File: config.mk
export PLATFORM = ihp-sg13g2
export DESIGN_NAME = sbi_burst_master
export DESIGN_NICKNAME = d
export VERILOG_FILES = /design/src/rtl/sbi_pkg.sv /design/src/rtl/sbi_rd_fifo.sv /design/src/rtl/sbi_burst_master.sv
export SDC_FILE = /design/constraint.sdc
export NUM_CORES = 1
export LEC_CHECK = 0
export BUFFER_PORTS_ARGS = -buffer_cell sg13g2_buf_4
export CAP_MARGIN = 5
export CORE_MARGIN = 24
export CORE_UTILIZATION = 48
export CTS_CLUSTER_DIAMETER = 30
export DETAILED_ROUTE_END_ITERATION = 7
export GPL_TIMING_DRIVEN = 0
export PLACE_DENSITY = 0.77
export SYNTH_ARGS = -nofsm -noshare
export SYNTH_HDL_FRONTEND = slang
export SYNTH_HIERARCHICAL = 1
export SYNTH_SLANG_ARGS = --single-unit
File: constraint.sdc
create_clock -name bCLK -period 1.4 [get_ports bCLK]
set_clock_uncertainty 0.1 [all_clocks]
set_input_delay 0.07 -clock bCLK [delete_from_list [all_inputs] [get_ports bCLK]]
set_output_delay 0.07 -clock bCLK [all_outputs]
set_load 0.03 [all_outputs]
File: src/rtl/sbi_pkg.sv
// sbi_pkg: shared state encoding and SBI timing constants for the burst master.
package sbi_pkg;
  typedef enum logic [1:0] {IDLE, START, BURST, DRAIN} sbi_mst_state_e;
  localparam int SBI_RD_LAT = 1;
endpackage

File: src/rtl/sbi_rd_fifo.sv
// sbi_rd_fifo: small read-data FIFO; push and pop may coincide, head reads as 0 when empty.
module sbi_rd_fifo #(
  parameter int Width = 32,
  parameter int RdDepth = 2,
  localparam int CntW = $clog2(RdDepth + 1)
) (
  input  logic             clk_i,
  input  logic             rst_ni,
  input  logic             push_i,
  input  logic             pop_i,
  input  logic [Width-1:0] wdata_i,
  output logic [Width-1:0] rdata_o,
  output logic [CntW-1:0]  count_o,
  output logic             full_o,
  output logic             empty_o
);
  localparam int PtrW = RdDepth > 1 ? $clog2(RdDepth) : 1;
  logic [Width-1:0] mem_q [RdDepth];
  logic [PtrW-1:0]  wptr_q, rptr_q;
  logic [CntW-1:0]  count_q;

  function automatic logic [PtrW-1:0] nxt(input logic [PtrW-1:0] p);
    return p == PtrW'(RdDepth - 1) ? '0 : p + 1'b1;
  endfunction

  assign count_o = count_q;
  assign full_o  = count_q == CntW'(RdDepth);
  assign empty_o = count_q == '0;
  assign rdata_o = empty_o ? '0 : mem_q[rptr_q];

  always_ff @(posedge clk_i) begin
    if (push_i) mem_q[wptr_q] <= wdata_i;
  end

  always_ff @(posedge clk_i or negedge rst_ni) begin
    if (!rst_ni) begin
      wptr_q  <= '0;
      rptr_q  <= '0;
      count_q <= '0;
    end else begin
      if (push_i) wptr_q <= nxt(wptr_q);
      if (pop_i) rptr_q <= nxt(rptr_q);
      count_q <= count_q + CntW'(push_i) - CntW'(pop_i);
    end
  end
endmodule

File: src/rtl/sbi_burst_master.sv
// sbi_burst_master: turns one burst command into an SBI start cycle plus per-beat accesses,
// streaming write data in and buffering read data out with credit-limited issue.
module sbi_burst_master
  import sbi_pkg::*;
#(
  parameter int Width = 32,
  parameter int Depth = 256,
  parameter int LenW = 8,
  parameter int RdDepth = 2,
  localparam int Aw = $clog2(Depth)
) (
  input  logic             bCLK,
  input  logic             bRSTn,
  input  logic             cmd_valid,
  output logic             cmd_ready,
  input  logic             cmd_write,
  input  logic [Aw-1:0]    cmd_addr,
  input  logic [LenW-1:0]  cmd_len,
  output logic             cmd_done,
  input  logic             wr_valid,
  output logic             wr_ready,
  input  logic [Width-1:0] wr_data,
  output logic             rd_valid,
  input  logic             rd_ready,
  output logic [Width-1:0] rd_data,
  output logic [Aw-1:0]    bADDR,
  output logic             bSTART,
  output logic             bACCESS,
  output logic             bWRITE,
  output logic [Width-1:0] bD,
  input  logic [Width-1:0] bQ,
  input  logic             bVALID
);
  localparam int CntW = $clog2(RdDepth + 1);
  localparam int CrW = CntW + 1;
  sbi_mst_state_e        state_q;
  logic                  write_q;
  logic [Aw-1:0]         addr_q;
  logic [LenW-1:0]       len_q, issued_q, received_q;
  logic [SBI_RD_LAT-1:0] inflight_q;
  logic [CntW-1:0]       count;
  logic                  full, empty, pop, push, rd_issue, last_issue;

  sbi_rd_fifo #(.Width(Width), .RdDepth(RdDepth)) u_fifo (
    .clk_i(bCLK), .rst_ni(bRSTn), .push_i(push), .pop_i(pop), .wdata_i(bQ),
    .rdata_o(rd_data), .count_o(count), .full_o(full), .empty_o(empty)
  );

  assign cmd_ready  = state_q == IDLE;
  assign bSTART     = state_q == START;
  assign bADDR      = addr_q;
  assign bWRITE     = write_q;
  assign wr_ready   = state_q == BURST && write_q && wr_valid;
  assign bD         = wr_ready ? wr_data : '0;
  assign rd_valid   = !empty;
  assign pop        = rd_valid && rd_ready;
  assign push       = bVALID && (!full || pop);
  assign last_issue = issued_q == len_q;
  // Credit: occupancy plus reads still in flight must leave room for this beat's data.
  assign rd_issue   = state_q == BURST && !write_q &&
                      (CrW'(count) + CrW'($countones(inflight_q)) < CrW'(RdDepth) + CrW'(pop));
  assign bACCESS    = wr_ready || rd_issue;
  assign cmd_done   = (wr_ready && last_issue) || (state_q == DRAIN && push && received_q == len_q);

  always_ff @(posedge bCLK or negedge bRSTn) begin
    if (!bRSTn) begin
      state_q    <= IDLE;
      write_q    <= 1'b0;
      addr_q     <= '0;
      len_q      <= '0;
      issued_q   <= '0;
      received_q <= '0;
      inflight_q <= '0;
    end else begin
      inflight_q <= SBI_RD_LAT'({inflight_q, rd_issue});
      if (push) received_q <= received_q + 1'b1;
      if (bACCESS) issued_q <= issued_q + 1'b1;
      case (state_q)
        IDLE: if (cmd_valid) begin
          state_q    <= START;
          write_q    <= cmd_write;
          addr_q     <= cmd_addr;
          len_q      <= cmd_len;
          issued_q   <= '0;
          received_q <= '0;
        end
        START: state_q <= BURST;
        BURST: if (bACCESS && last_issue) begin
          state_q <= write_q ? IDLE : DRAIN;
          write_q <= 1'b0;
        end
        DRAIN: if (cmd_done) state_q <= IDLE;
        default: state_q <= IDLE;
      endcase
    end
  end
endmodule

* Word level (Yosys, flattened, before mapping)
Memory sizes are Yosys's and may differ from the RTL's.
Index checks and enable logic that the tools add are counted.
W data, S select, Z words.
** Storage, ports and cells
- Register bits after elaboration :: 40
- RAM bits :: 64
- Bits of input ports :: 87
- Output and inout port bits :: 79
- Word-level logic and storage cells :: 71
- Memories kept :: 1
** Memory list
- u_fifo.mem_q :: depth 2, bits a word 32, rd ports 1, clocked after memory_dff 0, write ports 1, line sbi_rd_fifo.sv:18 : logic [Width-1:0] mem_q [RdDepth];
** Cells by class
- Add/sub/neg operators :: 8
- $lt $le $gt $ge :: 1
- Eq/ne operators :: 9
- Mux-type cells :: 20
- Reduce and logical (&&, ||, !) cells :: 22
** Operators with widths (count)
- $mux W32 :: 2
- $mux W8 :: 6
- $add A8 B1 Y8 const B :: 2
- $eq A8 B8 Y1 :: 2
- $logic_and A1 B1 Y1 :: 10
- $mux W2 :: 4
- $pmux W2 S4 :: 1
- $eq A2 B2 Y1 const B :: 3
- $mux W1 :: 6
- $reduce_and A3 Y1 :: 2
- $logic_not A2 Y1 :: 2
- $ne A2 B2 Y1 const B :: 2
- $add A2 B1 Y3 :: 1
- $add A2 B1 Y3 const A :: 1
- $logic_not A1 Y1 :: 3
- $logic_or A1 B1 Y1 :: 3
- $lt A3 B3 Y1 :: 1
- $add A1 B1 Y1 const B :: 2
- $add A2 B1 Y2 :: 1
- $eq A2 B1 Y1 const B :: 1
- $ne A2 B1 Y1 const B :: 1
- $pmux W1 S2 :: 1
- $reduce_and A2 Y1 :: 1
- $reduce_bool A2 Y1 :: 1
- $sub A2 B1 Y2 :: 1

* Longest topological paths before layout
Gate-level depths: netlist of run 1.
- Word-level depth :: 10
- Gate-level depth with buffers :: 8
- Gate-level depth less buffers :: 7

* Cells and area by module
The synthesis of run 1 kept the hierarchy.
** By module, submodules not included
- sbi_rd_fifo :: instances 1, cells each 258, area an instance 5773.4 sq um, sequential area each 3331.2 sq um
- sbi_burst_master :: instances 1, cells each 211, area an instance 3650.6 sq um, sequential area each 1763.6 sq um

* Least setup slack after synthesis of run 1
Ideal clock, no wire load.
- Kind :: register to register
- Start :: register u_fifo.count_q[0] (netlist: u_fifo/count_o[0])
- End :: memory u_fifo.mem_q[0][0]
- Setup time :: 122 ps
- Data arrival time :: 1294 ps
- Required time :: 1178 ps
- Setup slack :: -116 ps
- Cell stages (with the launch flop) :: 9
- Buffers on the path :: 3
- Clock period less this slack :: 1516 ps
- Path through :: dfrbpq_1 nor2_2 buf_1 nand2b_2 a21oi_2 nor2b_2 buf_8 buf_16 mux2_1
** Between the ends
- Word-level cells in the longest chain between the ends :: 7
- Elaborated cells between the ends (all ways) :: 9
- Those cells by class :: 1 x eq/ne; 2 x mux; 6 x reduce/logical
** Ends and longest elaborated chain
- start, declared :: line sbi_rd_fifo.sv:20 : logic [CntW-1:0] count_q;
- start signal, assigned :: line sbi_rd_fifo.sv:43 : count_q <= count_q + CntW'(push_i) - CntW'(pop_i);
- $logic_not A2 Y1 :: line sbi_rd_fifo.sv:28 : assign empty_o = count_q == '0;
- net empty :: line sbi_burst_master.sv:42 : logic full, empty, pop, push, rd_issue, last_issue;
- $logic_not A1 Y1 :: line sbi_burst_master.sv:55 : assign rd_valid = !empty;
- $logic_and A1 B1 Y1 :: line sbi_burst_master.sv:56 : assign pop = rd_valid && rd_ready;
- $logic_or A1 B1 Y1 :: line sbi_burst_master.sv:57 : assign push = bVALID && (!full || pop);
- $logic_and A1 B1 Y1 :: line sbi_burst_master.sv:57
- net push :: line sbi_burst_master.sv:42
- $mux W1 :: line sbi_rd_fifo.sv:32 : if (push_i) mem_q[wptr_q] <= wdata_i;
- $mux W1 (not written as such) :: line sbi_rd_fifo.sv:32
- end, declared :: line sbi_rd_fifo.sv:18
The timed path passes the listed nets, and every way through them passes these cells.

* Worst setup path after layout of run 1
- Start :: register u_fifo.count_q[1] (netlist: u_fifo/count_o[1])
- End :: output port cmd_done
** Between the ends
- Word-level cells in the longest chain between the ends :: 8
- Elaborated cells between the ends (all ways) :: 10
- Those cells by class :: 1 x eq/ne; 9 x reduce/logical
** Ends and longest elaborated chain
- $logic_not A2 Y1 :: line sbi_rd_fifo.sv:28
- net empty :: line sbi_burst_master.sv:42
- $logic_not A1 Y1 :: line sbi_burst_master.sv:55
- $logic_and A1 B1 Y1 :: line sbi_burst_master.sv:56
- $logic_or A1 B1 Y1 :: line sbi_burst_master.sv:57
- $logic_and A1 B1 Y1 :: line sbi_burst_master.sv:57
- net push :: line sbi_burst_master.sv:42
- $logic_and A1 B1 Y1 (2 in a row) :: line sbi_burst_master.sv:63 : assign cmd_done = (wr_ready && last_issue) || (state_q == DRAIN && push && received_q == len_q);
- $logic_or A1 B1 Y1 :: line sbi_burst_master.sv:63
- end, declared :: line sbi_burst_master.sv:19 : output logic cmd_done,
The timed path passes the listed nets, and every way through them passes these cells.

==> results.yml, run 1 <==
setup_path:
  crit_path_start_kind: "flop"
  critical_path.endpoint_type: "output port"
  worstSetupPathType: "reg2out"
  crit_path_cell_trace: "nor2_2 -> buf_8 -> nand2b_2 -> a21oi_2 -> buf_8 -> nand4_1 -> nor2_1 -> or2_1 -> buf_8"
  crit_top_cell: "buf_8"
  cpLargestDelayFamily: "simple AND/OR/NAND/NOR gates"
  cp.required_ps: 1230
  slowest_stage: "dfrbpq_2"
  crit_fanout: 3
  r2r-start: "u_fifo/count_o[1]"
  arrival_ps: 1410
  r2r_slack_ps: -110
  r2r_cells: 13
  rr_endpoint: "state_q[1]"
  crit_path_max_incr_delay_ps: 190
  crit_buf_inv: 3
clock_tree:
  numCtsBuffers: 17
  path_clk_slew_ps: 30
  insertion_delay_ps: 290
  htree_levels: 4
  clock-sinks: 104
  clock_path_buffers: 2
  root_buffer: "buf_8"
  tritoncts: "done"
die:
  rows: 36
  taps: 0
  die_h_um: 188
  die_w_um: 188
  core_um2: 19000
  start_util: 0.496
  ios: 166
  die_area_um2: 35400
power_and_ir_drop:
  swShare: 0.286
  pwr-share-comb: 0.457
  pwr_density_cell_nw_per_um2: 1070
  switchingPower_mw: 4.80
  intPower_mw: 12.0
  clockPowerShare: 0.155
  vdd_ir_drop_max_uv: 10700
  power.total_mw: 16.8
  p_seq_frac: 0.388
  p_leak_nw: 407
sta:
  rsz0062_at_grt: "yes"
  whs_ps: 49.7
  slew_violations: 0
  fanout_violations: 1
  timing.fmax_mhz: 635
  setup_viol: 87
  fin_ws_ps: -176
  hold_violations: 0
  period_minus_slack_ps: 1580
  slew_headroom: 0.902
  finalCritPeriodShare: 1.13
  tightestPinTransition_ps: 247
synthesis:
  yosysWarnings: 4
  synthesis.area_um2: 9420
  ys_ff_latch: 104
  synth_cell_types: 36
  syn_avg_cell_area_um2: 20.1
  yosysSeqAreaShare: 0.541
  netlist_instances: 469
finish:
  layout_common_cells: "136 x buf_4, 100 x dfrbpq_1, 79 x mux2_1, 64 x tiehi, 58 x buf_8"
  final-instance-count-excl-fill: 844
  drive_gt1_frac: 0.323
  final_net_count: 925
  diodes: 0
  layout_commonest_cell: "buf_4"
  synthToLayoutAreaGrowth_pct: 66.7
  postLayoutCellArea_um2: 15700
route:
  final_antenna_net_count: 0
  metal2Wirelength_um: 14500
  viasPerCell: 5.27
  wirelength_um: 24500
  routedWlPerCell_um: 29.0
  first_pass_iters: 4
  routed-wl-metal3_um: 9770
  vias: 4450
  dr.first_iter.drc_count: 197
  drcViolationCount: 0
  wl_metal4_um: 249
place:
  finalWeightedCongestion: 0.590
  dpl_cell_area_um2: 12500
  post-place-cells: 730
  post-dp-hpwl_um: 17500
  port_buffers: 165
run_status:
  violations: "max-fanout violations, negative setup slack"
  status: "complete, but fails checks"
global_routing:
  gr-total-overflow: 0
  grt_max_degree: 17
  grtUsageTotal: 0.0908
  antenna_found_initial: 0
  grt_pass1_vias: 4910
  grt_first_pass_wirelength_um: 36500
worst_hold_path:
  hp-start: "rd_ready"
  holdCritPathClass: "in2reg"
  min_to: "u_fifo/count_o[0]"
  hold_depth: 5
job:
  cap_violations: 0
==> cells in the mapped netlist <==
| master | n | area [um2] |
|---|---|---|
| nor2b_2 | 2 | 25.4 |
| nand2_2 | 1 | 10.9 |
| tiehi | 1 | 7.26 |
| nor4_1 | 4 | 43.5 |
| or3_1 | 6 | 76.2 |
| buf_8 | 4 | 94.3 |
| and2_1 | 37 | 336 |
| nor3_1 | 1 | 9.07 |
| a22oi_1 | 1 | 10.8 |
| nand3_1 | 4 | 36.3 |
| xor2_1 | 23 | 334 |
| inv_1 | 7 | 38.1 |
| nor2b_1 | 3 | 27.2 |
| nand2b_1 | 35 | 318 |
| o21ai_1 | 9 | 81.6 |
| and3_1 | 3 | 38.1 |
| and3_2 | 1 | 12.7 |
| mux2_1 | 79 | 1430 |
| or2_1 | 1 | 9.07 |
| a21oi_1 | 43 | 390 |
| nand2_1 | 42 | 305 |
| buf_4 | 2 | 29.0 |
| nand2b_2 | 1 | 14.5 |
| buf_16 | 3 | 136 |
| a21oi_2 | 2 | 29.0 |
| dfrbpq_1 | 104 | 5090 |
| and4_1 | 1 | 14.5 |
| nand3b_1 | 2 | 25.4 |
| nand4_1 | 5 | 54.4 |
| nor2_1 | 15 | 109 |
| inv_4 | 1 | 10.9 |
| nor2_2 | 1 | 10.9 |
| buf_1 | 9 | 65.3 |
| xnor2_1 | 5 | 72.6 |
| mux2_2 | 2 | 39.9 |
| buf_2 | 9 | 81.6 |
==> layout make-up <==
cell class,instances,area [um2]
Clock buffer,17,749
Multi-Input combinational cell,329,3940
Tie cell,64,464
Inverter,8,49.0
Clock inverter,8,43.5
Buffer,25,546
Fill cell,625,3300
Timing Repair Buffer,289,4810
Sequential cell,104,5100
==> worst max path at each step <==
stage	slack, ps	cells after the start	startpoint	to
global placement	-160	7	u_fifo/count_o[0]	u_fifo/mem_q[1][5]
finish	-180	9	u_fifo/count_o[1]	cmd_done
detailed placement	-570	11	u_fifo/count_o[0]	u_fifo/mem_q[0][30]
global route	-260	9	u_fifo/count_o[1]	cmd_done
CTS	-270	10	u_fifo/count_o[0]	cmd_done
floorplan	10	8	u_fifo/count_o[0]	u_fifo/mem_q[0][0]
==> worst register-to-register path, stage delays in order, from the launching register on <==
cell and delay (ps):
dfrbpq_2 190, nor2_2 50, buf_8 70, nand2b_2 130, a21oi_2 100, buf_8 90
nand4_1 160, nor2_1 120, buf_1 100, buf_1 70, buf_1 60, buf_1 60
buf_1 60, nor3_1 30
==> repair_timing <==
action                                  in CTS  in global routing
endpoints found under the setup margin     145                149
hold buffers                                54                  0
resized for setup                           72                 91
setup buffers                               86                 15
endpoints found under the hold margin       84                  0
pin swaps                                   10                 36
==> registers in the layout, summed over array words and instances, names as in the netlist, 2 cells and up <==
register and cells:
len_q 8, u_fifo/mem_q 64, state_q 2, received_q 8
bADDR 8, issued_q 8, u_fifo/count_o 2
==> through the flow <==
stage | setup slack (ps) | util | TNS (ps)
global placement | -160 | 0.647 | -10130
detailed placement | -572 | 0.660 | -36610
CTS | -273 | 0.787 | -13850
finish | -176 | 0.826 | -4930
floorplan | 14.9 | - | 0
global route | -259 | 0.826 | -12500
==> cells by family (layout without fill, tap and decap cells) <==
| kind of cell | count (synthesis) | after routing | synth area share |
|---|---|---|---|
| xor+xnor | 28 | 28 | 0.0431 |
| mux | 81 | 81 | 0.156 |
| buf+inv | 35 | 347 | 0.0483 |
| compound gates | 55 | 55 | 0.0543 |
| other cells | 1 | 64 | 0.000770 |
| simple gates | 165 | 165 | 0.157 |
| flops | 104 | 104 | 0.541 |
==> per-layer routing <==
| layer | share of wire | track usage | up-vias |
|---|---|---|---|
| Metal5 | 0 | 0 | - |
| Metal4 | 0.010 | 0.000622 | 0 |
| Metal2 | 0.59 | 0.240 | 2056 |
| Metal1 | - | - | 2345 |
| Metal3 | 0.40 | 0.134 | 49 |
==> power groups by stage <==
| stage | combinational (mW) | clock (mW) | sequential [mW] |
|---|---|---|---|
| final | 7.67 | 2.60 | 6.52 |
| after global routing | 8.16 | 2.75 | 6.63 |
| after global placement | 5.75 | 0 | 6.50 |
| after CTS | 6.83 | 2.63 | 6.50 |
| after floorplan | 3.70 | 0 | 6.45 |
| after detailed placement | 6.00 | 0 | 6.55 |
Note: power is estimated with default switching activity, not from simulation.
==> run 2, diff against run 1 <==
--- a/config.mk
+++ b/config.mk
@@ -7,12 +7,14 @@
 export LEC_CHECK = 0
 export BUFFER_PORTS_ARGS = -buffer_cell sg13g2_buf_4
 export CAP_MARGIN = 5
+export CORE_ASPECT_RATIO = 0.8
 export CORE_MARGIN = 24
 export CORE_UTILIZATION = 48
 export CTS_CLUSTER_DIAMETER = 30
 export DETAILED_ROUTE_END_ITERATION = 7
 export GPL_TIMING_DRIVEN = 0
 export PLACE_DENSITY = 0.77
+export SLEW_MARGIN = 20
 export SYNTH_ARGS = -nofsm -noshare
 export SYNTH_HDL_FRONTEND = slang
 export SYNTH_HIERARCHICAL = 1
==> run 2 against run 1 <==
- the run still ends with max-fanout violations, negative setup slack unresolved
- sequential cell count did not move
- sequential power barely moved
- hold slack got worse by 16 ps
- power down 1.3%
- cell area shrank 2.1%
==> results.yml, run 2 (same netlist as run 1, synthesis figures left out) <==
sta:
  hold_violations: 0
  slew_violations: 0
  period_minus_slack_ps: 1510
  fin_ws_ps: -108
  finalCritPeriodShare: 1.08
  fanout_violations: 1
  timing.fmax_mhz: 663
  slew_headroom: 0.901
  tightestPinTransition_ps: 247
  setup_viol: 33
  rsz0062_at_grt: "yes"
  whs_ps: 33.9
die:
  rows: 32
  die_w_um: 205
  taps: 0
  ios: 166
  die_area_um2: 35500
  start_util: 0.498
  core_um2: 18900
  die_h_um: 173
setup_path:
  arrival_ps: 1340
  cp.required_ps: 1230
  crit_top_cell: "buf_8"
  slowest_stage: "dfrbpq_2"
  worstSetupPathType: "reg2out"
  r2r_slack_ps: -60
  critical_path.endpoint_type: "output port"
  crit_path_cell_trace: "nor2_2 -> buf_8 -> nand2b_2 -> a21oi_2 -> buf_8 -> nand4_1 -> nor2_2 -> or2_1 -> buf_8"
  crit_fanout: 3
  r2r_cells: 11
  crit_path_max_incr_delay_ps: 190
  crit_path_start_kind: "flop"
clock_tree:
  path_clk_slew_ps: 30
  root_buffer: "buf_8"
  htree_levels: 4
  tritoncts: "done"
  clock-sinks: 104
  numCtsBuffers: 17
  clock_path_buffers: 2
  insertion_delay_ps: 300
finish:
  regArea_um2: 5100
  synthToLayoutAreaGrowth_pct: 63.2
  drive_gt1_frac: 0.318
  fillCellCount: 621
  layout_common_cells: "143 x buf_4, 100 x dfrbpq_1, 79 x mux2_1, 64 x tiehi, 52 x dlygate4sd3_1"
  multiInputGateArea_um2: 3950
  post-route-util: 0.812
  diodes: 0
  layout_commonest_cell: "buf_4"
  final_net_count: 923
  largest_reg_flops: 64
  top_register: "u_fifo/mem_q"
  final-instance-count-excl-fill: 849
global_routing:
  gr-total-overflow: 0
  grt_max_degree: 17
  grt_pass1_vias: 4896
  antenna_found_initial: 0
  grtUsageTotal: 0.0889
  grt_first_pass_wirelength_um: 35900
route:
  viasPerCell: 5.42
  drcViolationCount: 0
  dr.first_iter.drc_count: 209
  first_pass_iters: 4
  wirelength_um: 24500
  routedWlPerCell_um: 28.8
  final_antenna_net_count: 0
  vias: 4600
power_and_ir_drop:
  p_leak_nw: 416
  vdd_ir_drop_max_uv: 10900
  intPower_mw: 11.8
  pwr_density_cell_nw_per_um2: 1080
  switchingPower_mw: 4.78
  p_seq_frac: 0.394
  swShare: 0.289
  pwr-share-comb: 0.444
  clockPowerShare: 0.162
place:
  post-dp-hpwl_um: 17400
  port_buffers: 165
  post-place-cells: 731
  finalWeightedCongestion: 0.530
worst_hold_path:
  holdCritPathClass: "in2async"
run_status:
  violations: "max-fanout violations, negative setup slack"
  status: "complete, but fails checks"
job:
  cap_violations: 0
==> run 2: cell count changes in the layout (fill, tap and decap cells not counted), sizes merged <==
cell / delta
dlygate4sd3: -2
buf: +7
==> run 2: final timing paths <==
| path | start | to |
|---|---|---|
| max | u_fifo/count_o[0] | cmd_done |
| min | bRSTn | u_fifo/count_o[0] |
| max reg2reg | u_fifo/count_o[0] | received_q[6] |
| min reg2reg | u_fifo/wptr_q | u_fifo/wptr_q |
| max in group asynchronous | bRSTn | bADDR[0] |
| min in group bCLK | rd_ready | u_fifo/rptr_q |
==> run 2: cell type report <==
cell class,instances,share of cell area
buffer,26,0.0330
clock buffer,24,0.0520
clock inverter,8,0.00283
inverter,8,0.00319
multi-input combinational,329,0.257
sequential,104,0.332
tie,64,0.0302
timing repair buffer,286,0.290
==> run 2: timing repair <==
| item | CTS | global route |
|---|---|---|
| pin swaps | 7 | 35 |
| hold buffers | 52 | 0 |
| setup buffers | 30 | 7 |
| resized for setup | 69 | 60 |
| endpoints found under the setup margin | 143 | 138 |
| endpoints found under the hold margin | 81 | 0 |
==> run 2: metrics by stage <==
| stage | total power, mW | setup slack, ps | area (um2) | TNS [ps] |
|---|---|---|---|---|
| 2_1_floorplan | 10.2 | 14.9 | 9900 | 0 |
| 3_3_place_gp | 12.2 | -167 | 12300 | -9560 |
| 3_5_place_dp | 12.5 | -598 | 12500 | -36580 |
| 4_1_cts | 16.0 | -203 | 14900 | -3880 |
| 5_1_grt | 17.3 | -210 | 15400 | -5130 |
| 6_report | 16.6 | -108 | 15400 | -958 |
==> run 2: power by group through the flow <==
stage / registers [mW] / clock network [mW] / logic, mW
3_3_place_gp: 6.50 / 0 / 5.74
2_1_floorplan: 6.45 / 0 / 3.70
4_1_cts: 6.51 / 2.70 / 6.78
5_1_grt: 6.65 / 2.82 / 7.84
6_report: 6.53 / 2.68 / 7.36
3_5_place_dp: 6.56 / 0 / 5.97
==> run 2: critical path, delay by kind of cell (launching register included) <==
kind | cells | cell delay (ps)
buffers and inverters | 3 | 250
AND/OR/NAND/NOR | 5 | 510
flip-flops | 1 | 190
AO/OA/AOI/OAI | 1 | 90
==> run 2: metal layers <==
layer	vias up	routed length, um	global-route usage
Metal2	2149	14700	0.242
Metal1	2352	-	-
Metal3	99	9250	0.126
Metal4	0	487	0
Metal5	-	0	0
==> run 3, diff against run 2 <==
--- a/config.mk
+++ b/config.mk
@@ -13,9 +13,9 @@
 export CTS_CLUSTER_DIAMETER = 30
 export DETAILED_ROUTE_END_ITERATION = 7
 export GPL_TIMING_DRIVEN = 0
-export PLACE_DENSITY = 0.77
+export PLACE_DENSITY = 0.76
+export REMOVE_ABC_BUFFERS = 1
 export SLEW_MARGIN = 20
 export SYNTH_ARGS = -nofsm -noshare
 export SYNTH_HDL_FRONTEND = slang
-export SYNTH_HIERARCHICAL = 1
 export SYNTH_SLANG_ARGS = --single-unit
==> run 3 against run 2 <==
- power down 10%
- wire length down 6.1%
- sequential share of layout area up 2.5 points
- global-route usage down 0.29 points
- the flow still finishes with violations (max-fanout violations, negative setup slack)
- area after synthesis up 1.0%
- non-clock buffer count down 32
- cell area down 6.7%
- hold slack worse by 17 ps
- die area up 0.77%
- combinational power down 24%
==> results.yml, run 3 <==
run_status:
  status: "complete, but fails checks"
  violations: "max-fanout violations, negative setup slack"
synthesis:
  synthFlopType: "dfrbpq_1"
  synth_cell_types: 35
  ys_top_cells_by_count: "104 x dfrbpq_1, 84 x mux2_1, 42 x nand2_1"
  yosysWarnings: 1
  netlist_instances: 485
  yosysSeqAreaShare: 0.535
  synth.top_cells.by_area: "dfrbpq_1 54%, mux2_1 16%, a21oi_1 3.9%, and2_1 3.4%, nand2b_1 3.4%"
  ys_ff_latch: 104
  synth_top_area_frac: 0.535
  yosysTopAreaCell: "dfrbpq_1"
  synthesis.area_um2: 9520
  yosysMostFrequentCell: "dfrbpq_1"
  syn_avg_cell_area_um2: 19.6
finish:
  diodes: 0
  synthToLayoutAreaGrowth_pct: 50.7
  largest_reg_flops: 64
  drive_gt1_frac: 0.303
  layout_common_cells: "174 x buf_4, 90 x dfrbpq_1, 84 x mux2_1, 64 x tiehi, 53 x dlygate4sd3_1"
  final_net_count: 905
  postLayoutCellArea_um2: 14300
  final-instance-count-excl-fill: 824
  top_register: "u_fifo.mem_q"
  layout_commonest_cell: "buf_4"
clock_tree:
  numCtsBuffers: 17
  insertion_delay_ps: 300
  htree_levels: 4
  tritoncts: "done"
  root_buffer: "buf_8"
  path_clk_slew_ps: 30
  clock-sinks: 104
  clock_path_buffers: 2
setup_path:
  critical_path.endpoint_type: "output port"
  crit_path_cell_trace: "xor2_1 -> nor4_2 -> nand4_1 -> buf_2 -> nor2_2 -> or2_1 -> buf_8"
  cp.required_ps: 1230
  crit_fanout: 2
  arrival_ps: 1250
  crit_path_start_kind: "flop"
  worstSetupPathType: "reg2out"
  slowest_stage: "dfrbpq_2"
  cpLargestDelayFamily: "simple AND/OR/NAND/NOR gates"
  crit_path_max_incr_delay_ps: 190
  crit_buf_inv: 2
sta:
  setup_viol: 1
  hold_violations: 0
  timing.fmax_mhz: 705
  rsz0062_at_grt: "yes"
  period_minus_slack_ps: 1420
  fin_ws_ps: -18.3
  fanout_violations: 1
  slew_violations: 0
  finalCritPeriodShare: 1.01
  setup-tns-final_ps: -18.3
  slew_headroom: 0.900
  tightestPinTransition_ps: 251
global_routing:
  grt_first_pass_wirelength_um: 34600
  grt_pass1_vias: 4783
  grt_max_degree: 17
  gr-total-overflow: 0
  grtUsageTotal: 0.0859
  antenna_found_initial: 0
route:
  routedWlPerCell_um: 27.9
  wirelength_um: 23000
  drcViolationCount: 0
  wl_metal4_um: 289
  metal2Wirelength_um: 12000
  routed-wl-metal3_um: 10700
  viasPerCell: 5.38
  first_pass_iters: 4
  final_antenna_net_count: 0
  vias: 4433
  dr.first_iter.drc_count: 152
job:
  cap_violations: 0
die:
  die_w_um: 205
  die_h_um: 174
  ios: 166
  taps: 0
  die_area_um2: 35700
  start_util: 0.500
  core_um2: 19000
  rows: 32
power_and_ir_drop:
  p_leak_nw: 444
  vdd_ir_drop_max_uv: 14200
  pwr_density_cell_nw_per_um2: 1040
place:
  post-dp-hpwl_um: 17300
  pre_cts_ws_ps: -261
  dpl_cell_area_um2: 12300
  port_buffers: 165
  post-place-cells: 730
  finalWeightedCongestion: 0.619
worst_hold_path:
  holdCritPathClass: "in2reg"
## run 3: cell count changes in the layout (fill, tap and decap cells not counted), sizes merged, moves of 2 or more
cell   delta
mux2      +6
or3       -4
nand3     +5
nor2     +13
a21o      +3
and3      -4
a21oi     -3
xor2      -2
buf      -40
inv       +4
## run 3: cell families after synthesis
kind of cell,synth area share
AND/OR/NAND/NOR,0.156
flip-flops,0.535
multiplexers,0.166
AO/OA/AOI/OAI,0.0533
buffers and inverters,0.0499
XOR/XNOR,0.0381
other,0.000762
## run 3: final cells by class
cell class              instances  area [um2]
flip-flops and latches        104        5120
multi-input cells             339        4010
tie cells                      64         464
clock buffers                  17         749
inverters                      12        76.2
repair buffers                280        3880
fillers                       744        4700
clock inverters                 8        43.5
## run 3: final timing paths
kind	start	endpoint	slack [ps]	depth (start not counted)
min	bVALID	u_fifo.count_o[1]	20	5
max in group asynchronous	bRSTn	bADDR[4]	650	4
min reg2reg	u_fifo.wptr_q	u_fifo.wptr_q	210	1
max	received_q[4]	cmd_done	-20	7
min in group asynchronous	bRSTn	issued_q[6]	70	2
max reg2reg	u_fifo.count_o[1]	u_fifo.mem_q[1][26]	60	6
## run 3: where the power goes
| group | internal [mW] | switching, mW |
|---|---|---|
| combinational | 2.87 | 2.75 |
| clock | 1.73 | 0.868 |
| sequential | 6.00 | 0.650 |
## run 3: metal layers
metal   part of all wire  GRT usage
Metal5                 0          0
Metal3              0.47      0.147
Metal4             0.013          0
Metal2              0.52      0.201
## run 3: stage by stage
| step | total power, mW | hold slack [ps] | utilization |
|---|---|---|---|
| after floorplan | 9.64 | 67.0 | - |
| after global placement | 11.6 | 164 | 0.629 |
| after detailed placement | 11.8 | 166 | 0.646 |
| after CTS | 14.7 | 15.7 | 0.744 |
| after global routing | 15.6 | 40.6 | 0.753 |
| final | 14.9 | 17.2 | 0.753 |
## run 3: worst reg2reg max path, stage by stage (launching register included)
cell	delay, ps
dfrbpq_2	230
nor2b_2	140
a21oi_2	90
nand2_2	50
buf_1	120
buf_1	250
mux2_1	240
## run 3: what timing repair did
item,in CTS,in global routing
setup buffers,14,5
resized for setup,37,28
pin swaps,6,6
setup endpoints to repair,112,77
hold buffers,53,0
hold endpoints to repair,85,0
